[src/rtl/subtr_seq_pkg.sv]
// Shared definitions for the sequential subtractor: FSM encodings and flag bit order.
package subtr_seq_pkg;

    typedef enum logic [1:0] {
        ST_IDLE = 2'd0,
        ST_RUN  = 2'd1,
        ST_DONE = 2'd2
    } state_t;

    // Flag vector order is {ovf, neg, zero, bout}
    localparam int FLAG_BOUT = 0;
    localparam int FLAG_ZERO = 1;
    localparam int FLAG_NEG  = 2;
    localparam int FLAG_OVF  = 3;
    localparam int FLAG_W    = 4;

    function automatic int step_width(input int steps);
        return (steps > 1) ? $clog2(steps) : 1;
    endfunction

endpackage

[src/rtl/subtr_digit.sv]
// Combinational DIGIT-bit subtract slice: {bout, diff} = a - b - bin.
module subtr_digit #(
    parameter int DIGIT = 4
) (
    input  logic [DIGIT-1:0] a,
    input  logic [DIGIT-1:0] b,
    input  logic             bin,
    output logic [DIGIT-1:0] diff,
    output logic             bout
);

    assign {bout, diff} = {1'b0, a} - {1'b0, b} - {{DIGIT{1'b0}}, bin};

endmodule

[src/rtl/subtr_seq.sv]
// Multi-cycle subtractor: diff = a - b - bin, DIGIT bits per clock with a registered borrow.
// Operands shift right each step; the partial result is assembled in r_acc and published on the last step.
module subtr_seq
    import subtr_seq_pkg::*;
#(
    parameter int WIDTH = 16,
    parameter int DIGIT = 4
) (
    input  logic             clk,
    input  logic             rst_n,
    input  logic             in_valid,
    output logic             in_ready,
    input  logic [WIDTH-1:0] a,
    input  logic [WIDTH-1:0] b,
    input  logic             bin,
    output logic             out_valid,
    input  logic             out_ready,
    output logic [WIDTH-1:0] diff,
    output logic             bout,
    output logic             zero,
    output logic             neg,
    output logic             ovf
);

    localparam int STEPS  = WIDTH / DIGIT;
    localparam int STEP_W = step_width(STEPS);

    generate
        if (WIDTH % DIGIT != 0) begin : g_bad_digit
            $error("subtr_seq: WIDTH must be a multiple of DIGIT");
        end
    endgenerate

    state_t             r_state;
    state_t             w_state_nxt;
    logic [STEP_W-1:0]  r_step;
    logic               r_borrow;
    logic [WIDTH-1:0]   r_a;
    logic [WIDTH-1:0]   r_b;
    logic               r_a_msb;
    logic               r_b_msb;
    logic [WIDTH-1:0]   r_acc;
    logic [WIDTH-1:0]   r_diff;
    logic [FLAG_W-1:0]  r_flags;

    logic [DIGIT-1:0]   w_d;
    logic               w_br;
    logic [WIDTH-1:0]   w_res;
    logic               w_accept;
    logic               w_last;

    subtr_digit #(.DIGIT(DIGIT)) u_digit (
        .a    (r_a[DIGIT-1:0]),
        .b    (r_b[DIGIT-1:0]),
        .bin  (r_borrow),
        .diff (w_d),
        .bout (w_br)
    );

    assign w_accept = in_valid && (r_state == ST_IDLE);
    assign w_last   = (r_step == STEP_W'(STEPS - 1));
    // New digit enters at the top; after STEPS shifts digit 0 sits at the bottom.
    assign w_res    = (r_acc >> DIGIT) | (WIDTH'(w_d) << (WIDTH - DIGIT));

    always_ff @(posedge clk or negedge rst_n) begin
        if (!rst_n) begin
            r_state <= ST_IDLE;
        end else begin
            r_state <= w_state_nxt;
        end
    end

    always_comb begin
        w_state_nxt = r_state;
        case (r_state)
            ST_IDLE: if (w_accept)  w_state_nxt = ST_RUN;
            ST_RUN:  if (w_last)    w_state_nxt = ST_DONE;
            ST_DONE: if (out_ready) w_state_nxt = ST_IDLE;
            default:                w_state_nxt = ST_IDLE;
        endcase
    end

    always_ff @(posedge clk or negedge rst_n) begin
        if (!rst_n) begin
            r_step   <= '0;
            r_borrow <= 1'b0;
            r_a      <= '0;
            r_b      <= '0;
            r_a_msb  <= 1'b0;
            r_b_msb  <= 1'b0;
            r_acc    <= '0;
            r_diff   <= '0;
            r_flags  <= '0;
        end else if (w_accept) begin
            r_a      <= a;
            r_b      <= b;
            r_a_msb  <= a[WIDTH-1];
            r_b_msb  <= b[WIDTH-1];
            r_borrow <= bin;
            r_step   <= '0;
        end else if (r_state == ST_RUN) begin
            r_a      <= r_a >> DIGIT;
            r_b      <= r_b >> DIGIT;
            r_acc    <= w_res;
            r_borrow <= w_br;
            r_step   <= r_step + STEP_W'(1);
            if (w_last) begin
                r_diff             <= w_res;
                r_flags[FLAG_BOUT] <= w_br;
                r_flags[FLAG_ZERO] <= (w_res == '0);
                r_flags[FLAG_NEG]  <= w_res[WIDTH-1];
                r_flags[FLAG_OVF]  <= (r_a_msb != r_b_msb) && (w_res[WIDTH-1] != r_a_msb);
            end
        end
    end

    assign in_ready  = (r_state == ST_IDLE);
    assign out_valid = (r_state == ST_DONE);
    assign diff      = r_diff;
    assign bout      = r_flags[FLAG_BOUT];
    assign zero      = r_flags[FLAG_ZERO];
    assign neg       = r_flags[FLAG_NEG];
    assign ovf       = r_flags[FLAG_OVF];

endmodule
[config.mk]
export PLATFORM = ihp-sg13g2
export DESIGN_NAME = subtr_seq
export DESIGN_NICKNAME = d
export VERILOG_FILES = /design/src/rtl/subtr_seq_pkg.sv /design/src/rtl/subtr_digit.sv /design/src/rtl/subtr_seq.sv
export SDC_FILE = /design/constraint.sdc
export NUM_CORES = 1
export LEC_CHECK = 0
export BUFFER_PORTS_ARGS = -buffer_cell sg13g2_buf_2
export CAP_MARGIN = 20
export CORE_AREA = 20 20 126 129
export CTS_CLUSTER_DIAMETER = 200
export DETAILED_ROUTE_END_ITERATION = 8
export DIE_AREA = 0 0 146 149
export GPL_ROUTABILITY_DRIVEN = 0
export MAX_ROUTING_LAYER = Metal4
export PLACE_DENSITY = 0.78
export SYNTH_ARGS = -nofsm -noshare
export SYNTH_HDL_FRONTEND = slang
export SYNTH_SLANG_ARGS = --single-unit
[constraint.sdc]
create_clock -name clk -period 3.1 [get_ports clk]
set_clock_uncertainty 0.2 [all_clocks]
set_input_delay 0.62 -clock clk [delete_from_list [all_inputs] [get_ports clk]]
set_output_delay 0.62 -clock clk [all_outputs]
set_load 0.005 [all_outputs]
==> results of run 1 <==
Yosys cell counts:
master    count
a21oi_1       2
a221oi_1      1
a22oi_1      28
and2_1        2
and3_1        1
and4_1        1
buf_1        15
buf_2         2
dfrbpq_1     70
inv_1         5
mux2_1       21
mux2_2        2
nand2_1      74
nand2b_1      7
nand2b_2      2
nand3_1       3
nand4_1       3
nor2_1        2
nor2b_1       5
nor4_1        3
o21ai_1      19
or2_1         1
or2_2         1
or4_1         1
xnor2_1       3
xor2_1        3
power by group:
group | switching, uW | total (uW) | internal, uW
clock | 240 | 638 | 398
sequential | 179 | 1990 | 1810
combinational | 467 | 920 | 454
metal layers:
layer | share of wire (%) | wire (um) | GRT usage [%] | vias to the layer above
Metal5 | 0 | 0 | - | -
Metal4 | 1.2 | 111 | 0 | 0
Metal1 | - | - | - | 1194
Metal3 | 47 | 4370 | 10.3 | 27
Metal2 | 52 | 4850 | 15.2 | 1000
state kept, by name (all words and copies together) (netlist names), 2 cells and up:
signal,cells
r_step,2
diff,15
r_b,16
r_flags,4
r_state,2
r_acc,12
r_a,16
cell type report:
type | instances | area share, %
Clock buffer | 17 | 6.02
Clock inverter | 10 | 0.836
Inverter | 5 | 0.418
Multi-Input combinational cell | 185 | 28.9
Sequential cell | 70 | 52.6
Timing Repair Buffer | 86 | 11.2
worst reg2reg max path, stage delays in order, from the launching register on:
cell and delay [ns]:
dfrbpq_1 0.22, nor2b_1 0.33, nand3_1 0.27, buf_1 0.20, buf_1 0.20, mux2_1 0.17
how the worst max path moves through the flow:
stage | startpoint | end | cells after the start
after CTS | r_state[0] | diff[0] | 5
after detailed placement | in_valid | r_a[7] | 7
after global routing | r_state[0] | diff[0] | 5
final | r_state[0] | diff[0] | 5
after global placement | in_valid | r_step[1] | 7
after floorplan | in_valid | r_step[0] | 7
logic make-up after synthesis:
kind of cell / after synthesis / synth area share, %
compound gates: 50 / 9.31
xor+xnor: 6 / 1.59
buf+inv: 22 / 2.82
flops: 70 / 62.8
mux: 23 / 7.71
simple gates: 106 / 15.8
metrics by stage:
step | util (%) | setup WS, ns | total power (uW) | instances
CTS | 58.3 | 1.39 | 3580 | 373
global route | 58.3 | 1.26 | 3750 | 373
global placement | 54.3 | 1.25 | 2900 | 346
finish | 58.3 | 1.39 | 3550 | 373
floorplan | - | 1.49 | 2620 | 277
detailed placement | 54.3 | 1.25 | 2940 | 346
==> flow_summary.json, run 1 <==
{
  "post-cts-setup-buffers": 0,
  "max_stage_delay_ns": 0.32,
  "leakage_uw": 0.333,
  "startpoint_type": "flip-flop",
  "slew-limit-headroom_pct": 86.9,
  "core_um2": 11200,
  "cts.sinks": 70,
  "worst_ep_required_time_ns": 3.11,
  "critPathCaptureType": "flip-flop",
  "diodes": 0,
  "critPathTopFamily": "simple AND/OR/NAND/NOR gates",
  "cts_tree": "done",
  "grt_pass1_vias": 2362,
  "fp.dieArea_um2": 21800,
  "rows": 28,
  "die_w_um": 146,
  "clk_path_buf_depth": 2,
  "dp.final_hpwl_mm": 7.36,
  "h-tree-depth": 4,
  "num-fill-cells": 586,
  "grt_overflow": 0,
  "final_layout_size_suffix_gt1_share_pct": 21.7,
  "dr_total_vias": 2221,
  "initial_core_util_pct": 48.9,
  "placed_cell_area_um2": 6070,
  "period_needed_ns": 1.71,
  "rsz0062_at_grt": "false",
  "fin_area_um2": 6510,
  "timing.hold.ws_ns": 0.0884,
  "drv_fanout": 1,
  "io_pins": 59,
  "clockRootBuffer": "buf_4",
  "ant_nets": 0,
  "ys_top_cells_by_area": "dfrbpq_1, nand2_1, mux2_1, a22oi_1, o21ai_1",
  "syn-cell-area_um2": 5460,
  "yosys_warnings": 1,
  "die_height_um": 149,
  "critical_path_class": "reg2reg",
  "critPathArrivalTime_ns": 1.72,
  "avgSynthCellArea_um2": 19.7,
  "slew_viol_final": 0,
  "drtIter0Drc": 140,
  "layout_commonest_cell": "nand2_1",
  "clk_pin_slew_ns": 0.03,
  "critPathBufInv": 2,
  "min_from": "r_b[10]",
  "wl_per_cell_um": 25.0,
  "syn_to_final_growth_pct": 19.2,
  "multi_input_area_um2": 1880,
  "final_nets": 402,
  "hold_violations": 0,
  "finalSetupViolCount": 0,
  "port_buffers": 58,
  "drtPass1Iterations": 4,
  "fin_crit_sh_pct": 55.2,
  "grt_max_degree": 17,
  "ctsResizeCount": 0,
  "peakVddDrop_v": 0.00432,
  "wirelength_mm": 9.33,
  "grt_usage_pct": 8.71,
  "drc": 0,
  "taps": 0,
  "synth_cell_types": 26,
  "regToRegStartpoint": "r_state[0]",
  "maxCapViolCount": 0,
  "regArea_um2": 3430,
  "min_to": "r_b[10]",
  "fmax_mhz": 584,
  "hold_buffers": 0,
  "final_cell_mix": "nand2_1, dfrbpq_1, buf_2, a22oi_1, buf_1",
  "outcome": "complete, but fails checks",
  "grt_first_pass_wirelength_mm": 14.8,
  "synth_cells": 277,
  "tightest_slew_ns": 0.330,
  "reg2reg_depth": 5,
  "violations": "fanout limit",
  "r2r_end": "diff[0]",
  "hold_depth": 2,
  "ys_ff_latch": 70,
  "worst-path-max-fanout": 8,
  "viasPerCell": 5.95,
  "r2r_slack_ns": 1.39,
  "power_density_nw_per_um2": 545,
  "yosysTopAreaCell": "dfrbpq_1",
  "crit_path_frequent_cell": "buf_1",
  "crit_chain": "nor2b_1, nand3_1, buf_1, buf_1, mux2_1",
  "synth_top_cell_area_share_pct": 62.8,
  "worstSkewPairLatency_ns": 0.33,
  "setup_tns_ns": 0,
  "synth_seq_area_share_pct": 62.8,
  "cts_buffers": 17,
  "crit_slowest_cell": "nor2b_1",
  "synth_fp_nets": 314,
  "grt_antenna_before_repair": 0,
  "worst_hold_path_type": "reg2reg"
}
Power figures use the tool's default switching activity.
==> run 2: changes to the inputs <==
Settings changed: ABC_AREA set to 1.
Clock period 3.1 ns to 1.7 ns, I/O delays scaled along.
==> run 2 against run 1 <==
The flow still finishes with violations (fanout limit). Largest power group unchanged. Area after synthesis fell by 0.13%. Fmax rose by 20%. Largest cell class unchanged. Clock power rose by 83%. Cell count rose by 17%.
==> flow_summary.json, run 2 <==
{
  "fp.dieArea_um2": 21800,
  "fin_crit_sh_pct": 84.2,
  "grt_usage_pct": 9.30,
  "setup_tns_ns": 0,
  "syn-cell-area_um2": 5460,
  "max_stage_delay_ns": 0.21,
  "reg2reg_depth": 7,
  "fmax_mhz": 699,
  "drv_fanout": 1,
  "grt_overflow": 0,
  "cts_tree": "done",
  "synth_seq_area_share_pct": 62.9,
  "syn_to_final_growth_pct": 25.0,
  "io_pins": 59,
  "highest_layer": "Metal4",
  "crit_slowest_cell": "buf_1",
  "r2r_slack_ns": 0.27,
  "finalSetupViolCount": 0,
  "tightest_slew_ns": 0.229,
  "internal_power_uw": 4780,
  "rows": 28,
  "regToRegStartpoint": "r_state[0]",
  "dp_cells": 395,
  "r2r_end": "r_a[5]",
  "rsz0062_at_grt": "false",
  "viasPerCell": 5.66,
  "yosysTopAreaCell": "dfrbpq_1",
  "synth.most_common_cell": "dfrbpq_1",
  "avgSynthCellArea_um2": 17.4,
  "peakVddDrop_v": 0.00979,
  "wirelength_mm": 10.3,
  "layout_commonest_cell": "dfrbpq_1",
  "p_seq_share_pct": 54.9,
  "placed_cell_area_um2": 6160,
  "taps": 0,
  "dp.final_hpwl_mm": 7.95,
  "die_w_um": 146,
  "cts.sinks": 70,
  "ys_top_cells_by_area": "dfrbpq_1, o21ai_1, inv_1, a22oi_1, nor2_1",
  "worst-path-max-fanout": 8,
  "maxCapViolCount": 0,
  "period_needed_ns": 1.43,
  "drtPass1Iterations": 4,
  "core_um2": 11200,
  "comb_power_share_pct": 27.3,
  "drc": 0,
  "num-fill-cells": 577,
  "clk_pin_slew_ns": 0.03,
  "hold_violations": 0,
  "fin_area_um2": 6820,
  "outcome": "complete, but fails checks",
  "worst_hold_path_type": "in2reg",
  "ant_nets": 0,
  "switching_share_pct": 27.6,
  "metal3RoutedLength_mm": 4.51,
  "min_from": "b[4]",
  "post-route-util_pct": 61.0,
  "hold_depth": 3,
  "startpoint_type": "flip-flop",
  "synth_top_cell_area_share_pct": 62.9,
  "ys_ff_latch": 70,
  "slew-limit-headroom_pct": 90.9,
  "final_cell_mix": "dfrbpq_1, inv_1, buf_2, o21ai_1, buf_1",
  "grt_max_degree": 17,
  "violations": "fanout limit",
  "worst_ep_required_time_ns": 1.69,
  "leakage_uw": 0.316,
  "final_layout_size_suffix_gt1_share_pct": 20.7,
  "dpl_worst_slack_ns": 0.310,
  "final_cells": 435,
  "power_frac_clock_pct": 17.8,
  "final_nets": 464,
  "grt_pass1_vias": 2579,
  "drtIter0Drc": 94,
  "die_height_um": 149,
  "crit_chain": "inv_1, nor2_2, buf_1, buf_1, buf_1, a22oi_1, o21ai_1",
  "synth_cells": 313,
  "h-tree-depth": 4,
  "crit_path_start": "r_state[0]",
  "grt_first_pass_wirelength_mm": 16.2,
  "wl_metal4_um": 78,
  "wl_per_cell_um": 23.7,
  "critical_path_class": "reg2reg",
  "power_density_nw_per_um2": 970,
  "dr_total_vias": 2464,
  "diodes": 0,
  "p_switching_uw": 1830,
  "ctsResizeCount": 0,
  "synth_flop_cell": "dfrbpq_1",
  "initial_core_util_pct": 48.8,
  "synth_fp_nets": 350,
  "clk_path_buf_depth": 2,
  "critPathArrivalTime_ns": 1.42,
  "yosys_warnings": 1,
  "clockRootBuffer": "buf_4",
  "setup_ws_ns": 0.269,
  "cts_buffers": 17,
  "slew_viol_final": 0,
  "port_buffers": 58,
  "min_to": "r_b[4]",
  "synth_commonest_cells": "dfrbpq_1, inv_1, o21ai_1",
  "synth_cell_types": 22,
  "wl_metal2_mm": 5.71,
  "crit_path_frequent_cell": "buf_1",
  "grt_antenna_before_repair": 0,
  "critPathCaptureType": "flip-flop",
  "worstSkewPairLatency_ns": 0.33
}
## run 2: cell count changes after synthesis, sizes merged, moves of 3 or more
cell    delta
nor2b      -3
nor2      +30
mux2      -20
a21oi     +18
a22oi      -3
o21ai     +30
buf        -3
nand2     -44
xor2       -3
nand2b     -8
inv       +49
## run 2: worst max path at each step
stage	to	cells after the start	slack (ns)
after floorplan	r_a[15]	6	0.53
after global placement	r_b[8]	7	0.38
after detailed placement	r_a[5]	7	0.31
after CTS	r_a[5]	7	0.29
after global routing	r_b[9]	7	0.15
final	r_a[5]	7	0.27
## run 2: power by group through the flow
stage | Combinational, uW | Sequential [uW] | Clock, uW
global route | 2020 | 3690 | 1260
detailed placement | 1790 | 3660 | 0
finish | 1810 | 3630 | 1170
global placement | 1720 | 3630 | 0
CTS | 1810 | 3640 | 1200
floorplan | 1180 | 3580 | 0
## run 2: through the flow
stage	hold slack, ns	total power [uW]
floorplan	0.0646	4750
global placement	0.0768	5350
detailed placement	0.0861	5440
CTS	0.00149	6640
global route	0.00128	6970
finish	0.0152	6610
## run 2: timing repair
| action | in CTS | in global routing |
|---|---|---|
| setup buffers | 0 | 0 |
| hold endpoints to repair | 11 | 4 |
| setup endpoints to repair | 0 | 0 |
| hold buffers | 9 | 4 |
## run 2: kinds of logic after synthesis
family,Yosys count,synth area share [%]
AOI/OAI and AO/OA,94,16.6
xor gates and xnor gates,4,1.06
buffers and inverters,68,7.52
DFF,70,62.9
muxes,3,0.998
and+or+nand+nor,74,10.9
## run 2: worst max-delay path: cells and delay by family (launching register included)
family                 cells  cell delay, ns
buffers and inverters      4            0.63
AOI/OAI and AO/OA          2            0.18
DFF                        1            0.19
and+or+nand+nor            1            0.09
## run 2: layout make-up
type                       instances  area, um2  area share, %
clock buffer                      17        392           5.75
clock inverter                    10       54.4          0.798
inverter                          54        301           4.42
multi-input combinational        175       1620           23.7
sequential                        70       3430           50.3
timing repair buffer             109       1030           15.0
## run 2: layer usage
layer,track usage [%],vias to the layer above
Metal3,10.5,23
Metal2,16.9,1115
Metal5,-,-
Metal1,-,1326
Metal4,0,0
==> run 3: changes to the inputs <==
Clock period 1.7 ns to 1.5 ns, I/O delays scaled along.
==> run 3 against run 2 <==
The flow still finishes with violations (fanout limit). Clock power increased by 15%. Power increased by 15%. Cell count increased by 4.4%. Fmax increased by 5.4%. Wire length increased by 6.4%. First-iteration DRC count increased by 71%. Sequential share of layout area decreased by 2.6 points. Design area increased by 5.6%. Largest cell class unchanged.
==> flow_summary.json, run 3 (synthesis gave the netlist of run 2 again) <==
{
  "outcome": "complete, but fails checks",
  "violations": "fanout limit",
  "critical_path_class": "reg2reg",
  "drtPass1Iterations": 4,
  "metal3RoutedLength_mm": 4.52,
  "worstSkewPairLatency_ns": 0.33,
  "grt_antenna_before_repair": 0,
  "finalSetupViolCount": 0,
  "ctsResizeCount": 0,
  "layout_commonest_cell": "dfrbpq_1",
  "cts_buffers": 17,
  "clk_pin_slew_ns": 0.03,
  "h-tree-depth": 4,
  "r2r_slack_ns": 0.14,
  "maxCapViolCount": 0,
  "grt_max_degree": 17,
  "io_pins": 59,
  "port_buffers": 58,
  "fmax_mhz": 737,
  "peakVddDrop_v": 0.00973,
  "viasPerCell": 5.77,
  "num-fill-cells": 546,
  "wirelength_mm": 11.0,
  "multi_input_area_um2": 1620,
  "fin_crit_sh_pct": 90.5,
  "taps": 0,
  "rows": 28,
  "worst_ep_required_time_ns": 1.50,
  "final_cell_mix": "dfrbpq_1, inv_1, buf_2, o21ai_1, dlygate4sd3_1",
  "die_height_um": 149,
  "wl_metal2_mm": 5.92,
  "drc": 0,
  "power_density_nw_per_um2": 1060,
  "period_needed_ns": 1.36,
  "syn_to_final_growth_pct": 31.9,
  "drtIter0Drc": 161,
  "fin_area_um2": 7200,
  "core_um2": 11200,
  "wl_metal4_um": 519,
  "highest_layer": "Metal4",
  "cts.sinks": 70,
  "tightest_slew_ns": 0.213,
  "wl_per_cell_um": 24.1,
  "final_nets": 483,
  "cts_tree": "done",
  "worst-path-max-fanout": 8,
  "dp.final_hpwl_mm": 7.82,
  "diodes": 0,
  "placed_cell_area_um2": 6210,
  "startpoint_type": "flip-flop",
  "ant_nets": 0,
  "grt_first_pass_wirelength_mm": 17.4,
  "clk_path_buf_depth": 2,
  "worst_hold_path_type": "in2async",
  "critPathCaptureType": "flip-flop",
  "clockRootBuffer": "buf_4",
  "rsz0062_at_grt": "false",
  "grt_pass1_vias": 2741,
  "dr_total_vias": 2621,
  "final_layout_size_suffix_gt1_share_pct": 21.1,
  "setup_tns_ns": 0,
  "slew_viol_final": 0,
  "drv_fanout": 1,
  "hold_violations": 0,
  "grt_usage_pct": 10.2,
  "die_w_um": 146,
  "initial_core_util_pct": 48.8,
  "grt_overflow": 0,
  "leakage_uw": 0.304,
  "regArea_um2": 3430,
  "critPathArrivalTime_ns": 1.36,
  "fp.dieArea_um2": 21800,
  "slew-limit-headroom_pct": 91.5
}
[run 3: cell type report]
class | instances | area share [%]
Clock buffer | 17 | 5.44
Clock inverter | 10 | 0.756
Inverter | 54 | 4.18
Multi-Input combinational cell | 175 | 22.5
Sequential cell | 70 | 47.6
Timing Repair Buffer | 128 | 19.5
[run 3: timing repair]
action,4_1_cts,5_1_grt
hold buffers,33,0
hold endpoints to repair,35,0
setup buffers,0,0
[run 3: critical path, stage by stage (launching register included)]
cell      delay [ns]
dfrbpq_1        0.20
inv_1           0.05
nor2_2          0.12
buf_1           0.18
buf_1           0.16
buf_1           0.18
nand2_1         0.08
o21ai_1         0.05
[run 3: path summary, 6_finish.rpt]
| check | cells after the start | start | to |
|---|---|---|---|
| min | 1 | rst_n | r_a[12] |
| max | 7 | r_state[0] | r_acc[5] |
| max reg2reg | 7 | r_state[0] | r_acc[5] |
| min reg2reg | 2 | r_a[14] | r_a[14] |
| max in group asynchronous | 3 | rst_n | r_a[11] |
| min in group clk | 3 | a[6] | r_a[6] |
[run 3: power breakdown]
part | switching [uW] | total, uW | internal, uW
logic | 1260 | 2140 | 881
registers | 329 | 4120 | 3790
clock network | 514 | 1340 | 823
[run 3: routing by layer]
metal / global-route usage (%) / vias up
Metal5: - / -
Metal4: 0.109 / 0
Metal3: 10.7 / 77
Metal2: 19.5 / 1183
Metal1: - / 1361
[run 3: metrics by stage]
stage / hold WS (ns) / power, uW / utilization, % / setup WS [ns] / std cells
after CTS: 0.00775 / 7640 / 64.4 / 0.150 / 454
after detailed placement: 0.0808 / 6220 / 55.6 / 0.152 / 394
after global placement: 0.0760 / 6100 / 55.6 / 0.167 / 394
after global routing: 0.00905 / 8040 / 64.4 / 0.0279 / 454
after floorplan: 0.0646 / 5390 / - / 0.353 / 313
final: 0.0211 / 7600 / 64.4 / 0.142 / 454
